`config.mk`:
```
export PLATFORM = asap7
export DESIGN_NAME = tube_event_recorder_flat
export DESIGN_NICKNAME = d
export VERILOG_FILES = /design/src/rtl/tube_event_recorder_pkg.sv /design/src/rtl/tube_event_recorder_if.sv /design/src/rtl/tube_hit_timer.sv /design/src/rtl/tube_event_recorder.sv /design/src/flat_wrapper.sv
export SDC_FILE = /design/constraint.sdc
export NUM_CORES = 1
export LEC_CHECK = 0
export BUFFER_PORTS_ARGS = -buffer_cell BUFx3_ASAP7_75t_R
export CAP_MARGIN = 15
export CORE_MARGIN = 1
export CORE_UTILIZATION = 50
export CORNER = TC
export DETAILED_ROUTE_END_ITERATION = 6
export PLACE_DENSITY = 0.75
export SETUP_SLACK_MARGIN = 30.0
export SKIP_LAST_GASP = 1
export SLEW_MARGIN = 20
export SYNTH_ARGS = -nofsm -noshare
export SYNTH_HDL_FRONTEND = slang
export SYNTH_SLANG_ARGS = --single-unit
```
`constraint.sdc`:
```
# times in ps, capacitances in fF
create_clock -name clk100 -period 550 [get_ports clk100]
set_input_delay 110 -clock clk100 [delete_from_list [all_inputs] [get_ports clk100]]
set_output_delay 110 -clock clk100 [all_outputs]
set_load 1 [all_outputs]
```
`src/rtl/tube_event_recorder_pkg.sv`:
```
// Shared types and constants for the drift-tube event recorder.
// Header id and no-hit time are both the all-ones pattern of their field.
package tube_event_recorder_pkg;

  typedef enum logic [1:0] {
    IDLE,
    WINDOW,
    DRAIN,
    CLEAR
  } state_e;

  localparam logic [31:0] HDR_ID      = '1;
  localparam logic [31:0] NO_HIT_TIME = '1;

endpackage

```
`src/rtl/tube_event_recorder_if.sv`:
```
// Output word stream towards the downstream FIFO.
// A word moves on any cycle with out_valid and out_ready both high.
interface tube_event_recorder_if #(
  parameter int W = 16
) ();

  logic [W-1:0] out_data;
  logic         out_valid;
  logic         out_ready;

  modport master (
    output out_data,
    output out_valid,
    input  out_ready
  );

  modport slave (
    input  out_data,
    input  out_valid,
    output out_ready
  );

endinterface

```
`src/rtl/tube_hit_timer.sv`:
```
// One drift-tube channel: hit flag plus the window counter value
// at the first hit; later hits in the same event are ignored.
module tube_hit_timer #(
  parameter int TIME_W = 8
) (
  input  logic              clk_i,
  input  logic              rst_i,
  input  logic              clr_i,
  input  logic              en_i,
  input  logic              tube_i,
  input  logic [TIME_W-1:0] cnt_i,
  output logic              hit_o,
  output logic [TIME_W-1:0] time_o
);

  logic              hit_q;
  logic [TIME_W-1:0] time_q;

  always_ff @(posedge clk_i) begin
    if (rst_i || clr_i) begin
      hit_q  <= 1'b0;
      time_q <= '0;
    end else if (en_i && tube_i && !hit_q) begin
      hit_q  <= 1'b1;
      time_q <= cnt_i;
    end
  end

  assign hit_o  = hit_q;
  assign time_o = time_q;

endmodule

```
`src/rtl/tube_event_recorder.sv`:
```
// Trigger-started hit window over NUM_CH drift tubes, then a drain of
// one header word and per-channel time/id words over a valid/ready port.
module tube_event_recorder
  import tube_event_recorder_pkg::*;
#(
  parameter int NUM_CH  = 32,
  parameter int WIN_CYC = 255,
  parameter int TIME_W  = 8,
  parameter int ID_W    = 8
) (
  input  logic              clk100,
  input  logic              rst,
  input  logic              trig_in,
  input  logic [NUM_CH-1:0] tube_in,
  input  logic              zs_en,
  tube_event_recorder_if.master m,
  output logic              busy,
  output logic [15:0]       evt_count,
  output logic [15:0]       missed_trig
);

  localparam int W = TIME_W + ID_W;

  state_e            state_q;
  logic              trig_q;
  logic              zs_q;
  logic [TIME_W-1:0] cnt_q;
  logic [ID_W-1:0]   idx_q;
  logic              vld_q;
  logic [W-1:0]      data_q;
  logic [15:0]       evt_q;
  logic [15:0]       miss_q;

  logic [NUM_CH-1:0] hit;
  logic [TIME_W-1:0] tm [NUM_CH];

  logic              rise;
  logic              win_last;
  logic              nxt_found;
  logic [ID_W-1:0]   nxt_idx;
  logic [W-1:0]      nxt_word;

  for (genvar g = 0; g < NUM_CH; g++) begin : g_ch
    tube_hit_timer #(.TIME_W(TIME_W)) u_ch (
      .clk_i  (clk100),
      .rst_i  (rst),
      .clr_i  (state_q == CLEAR),
      .en_i   (state_q == WINDOW),
      .tube_i (tube_in[g]),
      .cnt_i  (cnt_q),
      .hit_o  (hit[g]),
      .time_o (tm[g])
    );
  end

  assign rise     = trig_in & ~trig_q;
  assign win_last = cnt_q == TIME_W'(WIN_CYC - 1);

  // Lowest channel at or above idx_q that is due for output.
  always_comb begin
    nxt_found = 1'b0;
    nxt_idx   = '0;
    nxt_word  = '0;
    for (int i = NUM_CH - 1; i >= 0; i--) begin
      if (i >= int'(idx_q) && (!zs_q || hit[i])) begin
        nxt_found = 1'b1;
        nxt_idx   = ID_W'(i);
        nxt_word  = {hit[i] ? tm[i] : NO_HIT_TIME[TIME_W-1:0],
                     ID_W'(i)};
      end
    end
  end

  always_ff @(posedge clk100) begin
    if (rst) begin
      state_q <= IDLE;
      trig_q  <= 1'b0;
      zs_q    <= 1'b0;
      cnt_q   <= '0;
      idx_q   <= '0;
      vld_q   <= 1'b0;
      data_q  <= '0;
      evt_q   <= '0;
      miss_q  <= '0;
    end else begin
      trig_q <= trig_in;
      if (rise && state_q != IDLE && miss_q != 16'hFFFF)
        miss_q <= miss_q + 16'd1;
      unique case (state_q)
        IDLE: begin
          if (rise) begin
            state_q <= WINDOW;
            cnt_q   <= '0;
            zs_q    <= zs_en;
          end
        end
        WINDOW: begin
          cnt_q <= cnt_q + TIME_W'(1);
          if (win_last) begin
            state_q <= DRAIN;
            vld_q   <= 1'b1;
            data_q  <= {evt_q[TIME_W-1:0], HDR_ID[ID_W-1:0]};
            idx_q   <= '0;
          end
        end
        DRAIN: begin
          if (vld_q && m.out_ready) begin
            if (nxt_found) begin
              data_q <= nxt_word;
              idx_q  <= nxt_idx + ID_W'(1);
            end else begin
              vld_q   <= 1'b0;
              state_q <= CLEAR;
            end
          end
        end
        CLEAR: begin
          evt_q   <= evt_q + 16'd1;
          state_q <= IDLE;
        end
        default: state_q <= IDLE;
      endcase
    end
  end

  assign m.out_data  = data_q;
  assign m.out_valid = vld_q;
  assign busy        = state_q != IDLE;
  assign evt_count   = evt_q;
  assign missed_trig = miss_q;

endmodule

```
`src/flat_wrapper.sv`:
```
// flat-port wrapper written by rule: the top's interface ports become plain ports
module tube_event_recorder_flat import tube_event_recorder_pkg::*;
#(
  parameter int NUM_CH  = 32,
  parameter int WIN_CYC = 255,
  parameter int TIME_W  = 8,
  parameter int ID_W    = 8
)
  (clk100, rst, trig_in, tube_in, zs_en, busy, evt_count, missed_trig, m_out_data, m_out_valid, m_out_ready);
  tube_event_recorder_if #(.W(16)) m_i ();
  input  logic clk100;
  input  logic rst;
  input  logic trig_in;
  input  logic [NUM_CH-1:0] tube_in;
  input  logic zs_en;
  output logic busy;
  output logic [15:0] evt_count;
  output logic [15:0] missed_trig;
  output wire logic [$bits(m_i.out_data)-1:0] m_out_data;
  output wire logic [$bits(m_i.out_valid)-1:0] m_out_valid;
  input wire logic [$bits(m_i.out_ready)-1:0] m_out_ready;
  assign m_out_data = m_i.out_data;
  assign m_out_valid = m_i.out_valid;
  assign m_i.out_ready = m_out_ready;
  tube_event_recorder #(.NUM_CH(NUM_CH), .WIN_CYC(WIN_CYC), .TIME_W(TIME_W), .ID_W(ID_W)) u_core (.clk100(clk100), .rst(rst), .trig_in(trig_in), .tube_in(tube_in), .zs_en(zs_en), .m(m_i), .busy(busy), .evt_count(evt_count), .missed_trig(missed_trig));
endmodule
```
==> results of run 1 <==
-- stage by stage --
step	std cells	cell area, um2	setup WS (ps)	hold WS (ps)	util
6_report	2394	283	45.0	38.1	0.523
5_1_grt	2394	283	34.1	34.2	0.523
4_1_cts	2393	282	37.1	35.9	0.522
3_5_place_dp	2358	273	38.9	67.0	0.506
3_3_place_gp	2358	273	46.4	65.7	0.506
2_1_floorplan	2253	272	75.5	64.3	-
-- area by class of cell --
type / count / area (um2) / share of cell area
Inverter: 363 / 15.9 / 0.0562
Timing Repair Buffer: 121 / 11.2 / 0.0395
Multi-Input combinational cell: 1350 / 139 / 0.491
Tap cell: 172 / 5.02 / 0.0177
Sequential cell: 353 / 103 / 0.365
Clock inverter: 5 / 0.700 / 0.00248
Clock buffer: 30 / 8.03 / 0.0284
-- synth_stat cells --
cell,count,area share
NAND2x1,314,0.10
OA22x2,5,0.0027
OAI22x1,2,0.0011
NOR2x1,40,0.013
XNOR2x2,7,0.0041
INVx1,363,0.058
AO221x1,69,0.037
OA211x2,300,0.13
OR4x1,16,0.0060
BUFx3,7,0.0023
DFFHQNx1,353,0.38
AOI221x1,13,0.0098
OA222x2,1,0.00064
AO32x1,23,0.0099
BUFx6f,3,0.0016
AND4x1,19,0.0071
AND2x2,50,0.016
AO22x1,3,0.0014
AOI21x1,14,0.0060
BUFx2,176,0.047
NOR3x1,2,0.0012
AOI211x1,7,0.0045
XNOR2x1,2,0.0013
AND3x4,1,0.00075
OR3x1,44,0.014
AND5x1,5,0.0021
AO21x1,160,0.052
OAI21x1,24,0.010
OA21x2,94,0.035
AND2x4,2,0.0011
BUFx12f,1,0.00097
NAND3x1,2,0.0012
OR5x1,4,0.0017
OR2x2,24,0.0077
AND3x1,103,0.033
-- final timing paths --
kind,start,end,slack [ps],cells after the start
worst min register to register,u_core.m.out_valid$_SDFFE_PP0P_,u_core.m.out_valid$_SDFFE_PP0P_,68,2
worst min-delay path,trig_in,u_core.trig_q$_SDFF_PP0_,38,2
worst max-delay path,u_core.idx_q[3]$_SDFFE_PP0P_,u_core.idx_q[0]$_SDFFE_PP0P_,45,13
worst max register to register,u_core.idx_q[3]$_SDFFE_PP0P_,u_core.idx_q[0]$_SDFFE_PP0P_,45,13
-- state kept, by name, summed over array words and instances, names as in the netlist --
name                     cells
u_core.cnt_q                 8
u_core.evt_count            16
u_core.g_ch.u_ch.hit_o      32
u_core.g_ch.u_ch.time_o    256
u_core.idx_q                 6
u_core.m.out_data           14
u_core.m.out_valid           1
u_core.missed_trig          16
u_core.state_q               2
u_core.trig_q                1
u_core.zs_q                  1
-- power breakdown --
part | leakage [nW] | internal, mW | switching, mW
clock network | 13.0 | 0.310 | 0.275
logic | 180 | 0.113 | 0.129
registers | 78.9 | 0.815 | 0.0274
total | 272 | 1.24 | 0.431
-- routing by layer --
layer	part of all wire	track usage
M7	0	0
M6	0	0
M5	0.020	0.0150
M4	0.10	0.0170
M3	0.51	0.246
M2	0.37	0.281
-- cells by family (layout without fill, tap and decap cells) --
family          count (synthesis)  after routing  share of synthesized area
simple gates                  626            626                      0.206
buf+inv                       550            519                      0.110
compound gates                715            715                      0.299
flops                         353            353                      0.379
xor+xnor                        9              9                    0.00542
==> flow_metrics.py, run 1 <==
metrics = {
    "critical_path": {
        "cp-end-kind": "flip-flop",
        "cp_top_family": "simple AND/OR/NAND/NOR gates",
        "start_kind": "flip-flop",
        "crit_buf_inv": 3,
        "path_class": "flip-flop to flip-flop",
        "required_ps": 631,
        "cpMaxStageDelayCell": "AND3x1",
        "worstPathMaxFanout": 19,
        "critPathMaxStageDelay_ps": 59,
        "worstPathArrival_ps": 586,
        "path_cells": "BUFx3 -> AND3x1 -> OAI21x1 -> AO21x1 -> AND2x2 -> AND5x1 -> INVx1 -> OA21x2 -> NAND2x1 -> AND2x2 -> AO21x1 -> OR3x1 -> INVx1",
    },
    "detailed_routing": {
        "final_antenna_net_count": 0,
        "first_pass_iters": 4,
        "wl_m3_mm": 3.25,
        "drtIter0Drc": 662,
        "wl_m2_mm": 2.35,
        "dr_wl_m4_um": 671,
        "vias_per_cell": 8.54,
        "wl_per_cell_um": 2.67,
        "wl_mm": 6.40,
        "num_vias": 20443,
        "drcViolationCount": 0,
    },
    "clock_network": {
        "ctsHoldBuffers": 0,
        "cts_setup_buffers": 0,
        "ctsLongestPathBuffers": 3,
        "clock_latency_ps": 94,
        "cts.sinks": 353,
        "cts-root-buf": "BUFx8",
        "path_clk_slew_ps": 19,
        "h-tree-depth": 1,
        "ctsResizeCount": 0,
        "cts_tree": "done",
        "cts_made_buffers": 20,
    },
    "yosys": {
        "seq_area_frac_synth": 0.379,
        "ys_ff_latch": 353,
        "synth_area_per_cell_um2": 0.121,
        "synthCells": 2253,
        "yosysWarnings": 1,
        "syn_nets": 2290,
        "synth_cell_types": 35,
        "synth_area_um2": 272,
    },
    "finish": {
        "diodes": 0,
        "n_fill_cell": 2689,
        "layout-drive-gt1-share": 0.293,
        "final_cell_mix": "INVx1 (362), DFFHQNx1 (343), NAND2x1 (314), OA211x2 (300), AO21x1 (160)",
        "final_nets": 2246,
        "final_common_cell": "INVx1",
        "area_delta_synth_final_pct": 4.02,
    },
    "timing": {
        "setup_viol_count_final": 0,
        "fin_worst_skew_ps": 11.1,
        "tns_ps": 0,
        "rsz0062_at_grt": "no",
        "post-route-min-period_ps": 505,
        "finalCritPeriodShare": 0.918,
        "slew_headroom": 0.121,
        "max_freq_mhz": 1980,
        "max_slew.worst_pin.slew_ps": 281,
        "slew_violations": 0,
        "hold_viol_final": 0,
    },
    "place": {
        "place.gp.congestion": 0.599,
        "hpwl_mm": 4.38,
        "portBuffers": 86,
    },
    "floorplanning": {
        "start_util": 0.503,
        "die_w_um": 25.3,
        "core-area_um2": 540,
        "top_level_ports": 87,
        "die_area_um2": 641,
        "die_y_um": 25.3,
        "rows": 86,
    },
    "global_routing": {
        "grt_pass1_wl_mm": 9.63,
        "grt_pass1_vias": 17664,
        "grt_max_degree": 169,
        "grt_usage": 0.116,
        "grt_overflow": 0,
    },
    "power_and_ir_drop": {
        "power_density_nw_per_um2": 5910,
        "finalPower_mw": 1.67,
        "leakage_nw": 272,
        "peakVddDrop_v": 0.00328,
    },
    "hold_path": {
        "hp-class": "input port to flip-flop",
    },
    "status": {
        "outcome": "finished, final reports clean",
    },
    "job": {
        "max-cap-violations": 0,
    },
}
Note: power is estimated with default switching activity, not from simulation.
==> run 2, diff against run 1 <==
--- a/config.mk
+++ b/config.mk
@@ -11,10 +11,9 @@
 export CORE_UTILIZATION = 50
 export CORNER = TC
 export DETAILED_ROUTE_END_ITERATION = 6
+export MAX_ROUTING_LAYER = M5
 export PLACE_DENSITY = 0.75
 export SETUP_SLACK_MARGIN = 30.0
-export SKIP_LAST_GASP = 1
-export SLEW_MARGIN = 20
 export SYNTH_ARGS = -nofsm -noshare
 export SYNTH_HDL_FRONTEND = slang
 export SYNTH_SLANG_ARGS = --single-unit
==> run 2 against run 1 <==
Against the previous run:
- die area is the same
- fmax grew 0.29%
- clock skew up 1.3 ps
==> flow_metrics.py, run 2 (synthesized netlist as in run 1, its figures left out) <==
metrics = {
    "place": {
        "portBuffers": 86,
        "hpwl_mm": 4.41,
        "place.gp.congestion": 0.667,
        "post-place-cells": 2361,
    },
    "critical_path": {
        "start_kind": "flip-flop",
        "path_class": "flip-flop to flip-flop",
        "reg2reg_to": "u_core.m.out_data[13]$_SDFFE_PP0P_",
        "critPathCapture": "u_core.m.out_data[13]$_SDFFE_PP0P_",
        "reg2reg_setup_slack_ps": 47,
        "worstPathMaxFanout": 16,
        "worstPathArrival_ps": 586,
        "setup.worst_path.start": "u_core.idx_q[5]$_SDFFE_PP0P_",
        "required_ps": 633,
        "cpMaxStageDelayCell": "DFFHQNx2",
        "critPathMaxStageDelay_ps": 87,
        "cp-end-kind": "flip-flop",
        "path_cells": "AND2x2 -> OA22x2 -> NOR2x1 -> NAND2x1 -> OR4x1 -> OR3x1 -> OA21x2 -> NAND2x1 -> BUFx3 -> AO221x1 -> AOI211x1",
        "r2r_cells": 11,
        "crit_top_cell": "NAND2x1",
        "timing.rr.start": "u_core.idx_q[5]$_SDFFE_PP0P_",
    },
    "finish": {
        "largest_reg_flops": 256,
        "area_delta_synth_final_pct": 3.93,
        "final_nets": 2248,
        "layoutNonFillerInstCount": 2394,
        "final_cell_mix": "INVx1 (362), DFFHQNx1 (343), NAND2x1 (314), OA211x2 (300), AO21x1 (160)",
        "final_common_cell": "INVx1",
        "n_fill_cell": 2675,
        "layout-drive-gt1-share": 0.293,
        "diodes": 0,
    },
    "detailed_routing": {
        "vias_per_cell": 8.44,
        "first_pass_iters": 4,
        "top_layer": "M5",
        "wl_per_cell_um": 2.66,
        "drtIter0Drc": 719,
        "drcViolationCount": 0,
        "wl_m3_mm": 3.19,
        "num_vias": 20216,
        "wl_m2_mm": 2.34,
        "dr_wl_m4_um": 719,
        "wl_mm": 6.38,
        "final_antenna_net_count": 0,
    },
    "timing": {
        "slew_violations": 0,
        "setup_viol_count_final": 0,
        "hold_viol_final": 0,
        "max_slew.worst_pin.slew_ps": 193,
        "fin_worst_skew_ps": 12.4,
        "post-route-min-period_ps": 503,
        "slew_headroom": 0.398,
        "finalCritPeriodShare": 0.915,
        "tns_ps": 0,
        "rsz0062_at_grt": "no",
        "max_freq_mhz": 1990,
    },
    "floorplanning": {
        "start_util": 0.503,
        "top_level_ports": 87,
        "die_y_um": 25.3,
        "die_w_um": 25.3,
        "core-area_um2": 540,
        "die_area_um2": 641,
        "rows": 86,
    },
    "clock_network": {
        "ctsHoldBuffers": 0,
        "cts-root-buf": "BUFx8",
        "cts.sinks": 353,
        "cts_tree": "done",
        "path_clk_slew_ps": 19,
        "ctsLongestPathBuffers": 3,
        "cts_setup_buffers": 0,
        "cts_made_buffers": 20,
        "clock_latency_ps": 95,
        "h-tree-depth": 1,
    },
    "global_routing": {
        "grt_pass1_vias": 17433,
        "grt_pass1_wl_mm": 9.57,
        "grt_overflow": 0,
        "grt_max_degree": 84,
        "grt_usage": 0.150,
    },
    "power_and_ir_drop": {
        "power_density_nw_per_um2": 5940,
        "leakage_nw": 272,
        "peakVddDrop_v": 0.00264,
    },
    "job": {
        "max-cap-violations": 0,
    },
    "status": {
        "outcome": "finished, final reports clean",
    },
    "hold_path": {
        "hold_depth": 2,
        "hp-class": "input port to flip-flop",
    },
}
[run 2: final cells by class]
class,instances,area (um2),area share
Clock inverter,5,0.394,0.00139
Timing Repair Buffer,123,10.9,0.0387
Sequential cell,353,103,0.365
Inverter,363,15.9,0.0563
Tap cell,172,5.02,0.0178
Clock buffer,28,8.30,0.0294
Multi-Input combinational cell,1350,139,0.491
[run 2: through the flow]
stage	power [mW]	setup WS (ps)	utilization	hold slack, ps	instance area, um2
floorplan	1.07	75.5	-	64.3	272
global placement	1.10	46.1	0.506	65.5	274
detailed placement	1.11	38.9	0.506	68.3	274
CTS	1.68	36.5	0.522	37.2	282
global route	1.71	39.8	0.523	35.4	282
finish	1.68	46.5	0.523	40.7	282
[run 2: report_power, final]
part	switching (mW)	internal (mW)	leakage, nW
Sequential	0.0274	0.815	78.9
Combinational	0.128	0.111	180
Clock	0.270	0.326	13.5
Total	0.426	1.25	272
[run 2: what timing repair did]
item / in CTS / in global routing
setup endpoints to repair: 0 / 10
endpoints found under the hold margin: 0 / 0
resized for setup: 0 / 4
[run 2: critical path: cells and delay by family (launching register included)]
| kind | cells | cell delay (ps) |
|---|---|---|
| AO/OA/AOI/OAI | 4 | 126 |
| AND/OR/NAND/NOR | 6 | 233 |
| buffers and inverters | 1 | 38 |
| flip-flops | 1 | 87 |
[run 2: worst min path at each step]
stage | from | to | slack (ps)
4_1_cts | trig_in | u_core.trig_q$_SDFF_PP0_ | 37
2_1_floorplan | u_core.m.out_valid$_SDFFE_PP0P_ | u_core.m.out_valid$_SDFFE_PP0P_ | 64
3_3_place_gp | u_core.m.out_valid$_SDFFE_PP0P_ | u_core.m.out_valid$_SDFFE_PP0P_ | 66
5_1_grt | trig_in | u_core.trig_q$_SDFF_PP0_ | 35
3_5_place_dp | u_core.m.out_valid$_SDFFE_PP0P_ | u_core.m.out_valid$_SDFFE_PP0P_ | 68
6_report | trig_in | u_core.trig_q$_SDFF_PP0_ | 41
[run 2: metal layers]
metal	vias to the layer above	GRT usage
M1	7625	-
M2	11046	0.280
M3	1418	0.243
M4	127	0.0173
M5	0	0.0156
M6	0	-
M7	-	-
==> run 3, diff against run 2 <==
--- a/config.mk
+++ b/config.mk
@@ -5,6 +5,7 @@
 export SDC_FILE = /design/constraint.sdc
 export NUM_CORES = 1
 export LEC_CHECK = 0
+export ABC_AREA = 1
 export BUFFER_PORTS_ARGS = -buffer_cell BUFx3_ASAP7_75t_R
 export CAP_MARGIN = 15
 export CORE_MARGIN = 1
==> run 3 against run 2 <==
Against the previous run:
- the flow now finishes with violations (slew limit)
- via count increased by 0.23%
- count of clock-buffer cells in the layout up 4
- clock power grew 4.9%
- sequential cell count stayed put
- die area up 2.9%
- power rose by 4.2%
- cell count increased by 8.8%
- sequential share of layout area is 1.9 points lower
- core utilization grew 1.5 points
- routed wire length fell by 3.6%
==> flow_metrics.py, run 3 <==
metrics = {
    "floorplanning": {
        "die_y_um": 25.7,
        "die_w_um": 25.7,
        "rows": 87,
        "die_area_um2": 659,
        "top_level_ports": 87,
        "core-area_um2": 554,
        "start_util": 0.506,
    },
    "global_routing": {
        "grt_pass1_wl_mm": 9.48,
        "grt_pass1_vias": 18179,
        "grt_max_degree": 146,
        "grt_use_m3": 0.227,
        "m4_usage": 0.0164,
        "grt_overflow": 0,
        "grt_util_m2": 0.266,
        "grt_most_used_layer": "M2",
        "grt_usage": 0.141,
    },
    "finish": {
        "diodes": 0,
        "final_nets": 2454,
        "area_delta_synth_final_pct": 6.25,
        "fin_util": 0.537,
        "multi_input_area_um2": 146,
        "regArea_um2": 103,
        "layoutNonFillerInstCount": 2605,
        "n_fill_cell": 2782,
        "fin_area_um2": 298,
        "largest_reg_flops": 256,
        "final_cell_mix": "INVx1 (396), NAND2x1 (390), DFFHQNx1 (342), OA211x2 (277), BUFx3 (159)",
        "final_common_cell": "INVx1",
        "layout-drive-gt1-share": 0.280,
    },
    "place": {
        "place.gp.congestion": 0.667,
        "hpwl_mm": 4.21,
        "portBuffers": 86,
        "post-place-cells": 2530,
        "placed_area_um2": 284,
        "dpl_worst_slack_ps": 8.91,
    },
    "yosys": {
        "synthXorXnorAreaFrac": 0,
        "synth_most_common_cell": "INVx1",
        "ys.flop_type": "DFFHQNx1",
        "synth_common_cells": "INVx1 (402), NAND2x1 (391), DFFHQNx1 (353), OA211x2 (277), BUFx2 (164)",
        "synth_comb_area_leader": "compound AO/OA/AOI/OAI gates",
        "synth_cell_types": 35,
        "synthCells": 2398,
        "synth-simple-area-share": 0.224,
        "synthTopCellsByArea": "DFFHQNx1 (37%), NAND2x1 (12%), OA211x2 (12%)",
        "ys_ff_latch": 353,
        "synth_fa_ha_area_frac": 0,
        "syn_nets": 2435,
        "synth_compound_gate_area_share": 0.294,
        "synth_top_area_share": 0.367,
        "synth_area_per_cell_um2": 0.117,
        "seq_area_frac_synth": 0.367,
        "synth_area_um2": 280,
        "yosysWarnings": 1,
        "synthArstFlopShare": 0,
        "yosysTopAreaCell": "DFFHQNx1",
    },
    "clock_network": {
        "cts-root-buf": "BUFx8",
        "ctsHoldBuffers": 0,
        "clock_latency_ps": 93,
        "ctsLongestPathBuffers": 3,
        "path_clk_slew_ps": 17,
        "cts_tree": "done",
        "cts.sinks": 353,
        "h-tree-depth": 1,
        "cts_made_buffers": 21,
    },
    "status": {
        "outcome": "complete, but fails checks",
        "violations": "slew limit",
    },
    "critical_path": {
        "start_kind": "flip-flop",
        "crit_top_cell": "OAI21x1",
        "worstPathArrival_ps": 615,
        "cp_top_family": "compound AO/OA/AOI/OAI gates",
        "cp-end-kind": "flip-flop",
        "required_ps": 633,
        "critPathMaxStageDelay_ps": 72,
        "worstPathMaxFanout": 4,
        "path_class": "flip-flop to flip-flop",
        "cpMaxStageDelayCell": "DFFHQNx2",
        "crit_buf_inv": 3,
    },
    "timing": {
        "max_slew.worst_pin.slew_ps": 324,
        "setup_viol_count_final": 0,
        "rsz0062_at_grt": "yes",
        "holdWs_ps": 37.4,
        "slew_headroom": -0.0125,
        "hold_viol_final": 0,
        "fin_worst_skew_ps": 9.71,
        "setup_slack_ps": 17.3,
        "slew_violations": 16,
        "finalCritPeriodShare": 0.968,
        "max_freq_mhz": 1880,
        "post-route-min-period_ps": 533,
    },
    "detailed_routing": {
        "first_pass_iters": 4,
        "wl_m2_mm": 2.40,
        "wl_mm": 6.15,
        "dr_wl_m4_um": 574,
        "final_antenna_net_count": 0,
        "vias_per_cell": 7.78,
        "drtIter0Drc": 714,
        "wl_per_cell_um": 2.36,
        "drcViolationCount": 0,
        "wl_m3_mm": 3.10,
        "num_vias": 20262,
    },
    "power_and_ir_drop": {
        "peakVddDrop_v": 0.00254,
        "power_density_nw_per_um2": 5870,
        "leakage_nw": 295,
    },
    "hold_path": {
        "hp-class": "input port to flip-flop",
    },
    "job": {
        "max-cap-violations": 0,
    },
}
==> run 3: changes by cell type in the layout (fill, tap and decap cells not counted), sizes merged, moves of 16 or more <==
cell and change:
AND4 -19, AO21 -18, AO221 -56, AO32 -18, AOI21 +111, BUF +53
INV +58, NAND2 +78, NOR2 +50, OA21 -19, OA211 -23, OAI21 +69
OR2 -21, OR3 +16
==> run 3: area by class of cell <==
type,instances,area share
timing repair buffer,172,0.0531
tap,174,0.0170
sequential,353,0.346
inverter,421,0.0632
multi-input combinational,1448,0.489
clock inverter,5,0.00162
clock buffer,32,0.0298
==> run 3: worst paths after layout <==
check | startpoint | to | slack (ps) | cells after the start
worst min-delay path | trig_in | u_core.trig_q$_SDFF_PP0_ | 37 | 2
worst max-delay path | u_core.idx_q[1]$_SDFFE_PP0P_ | u_core.m.out_data[13]$_SDFFE_PP0P_ | 17 | 27
worst max register to register | u_core.idx_q[1]$_SDFFE_PP0P_ | u_core.m.out_data[13]$_SDFFE_PP0P_ | 17 | 27
worst min register to register | u_core.missed_trig[5]$_SDFFE_PP0P_ | u_core.missed_trig[5]$_SDFFE_PP0P_ | 56 | 1
==> run 3: metrics by stage <==
stage / TNS [ps] / total power, mW
after detailed placement: 0 / 1.14
final: 0 / 1.75
after global routing: -1.94 / 1.78
after global placement: 0 / 1.14
after floorplan: 0 / 1.10
after CTS: 0 / 1.75
==> run 3: power breakdown <==
part           total [mW]  switching [mW]  internal [mW]
clock network       0.625           0.281          0.345
logic               0.283           0.163          0.120
registers           0.840          0.0244          0.816
==> run 3: cell families (layout without fill, tap and decap cells) <==
kind of cell           Yosys count  after routing
buffers and inverters          597            630
AOI/OAI and AO/OA              743            743
DFF                            353            353
and+or+nand+nor                705            705
==> run 3: per-layer routing <==
metal | vias to the layer above | part of all wire
M7 | - | 0
M6 | 0 | 0
M5 | 0 | 0.013
M4 | 86 | 0.093
M3 | 1154 | 0.50
M2 | 11132 | 0.39
M1 | 7890 | -
==> run 3: repair_timing <==
item                       in CTS  in global routing
setup buffers                  17                 20
gates resized for setup        15                 13
setup endpoints to repair      19                 21
pin swaps                       2                 22
gates cloned                    0                  1
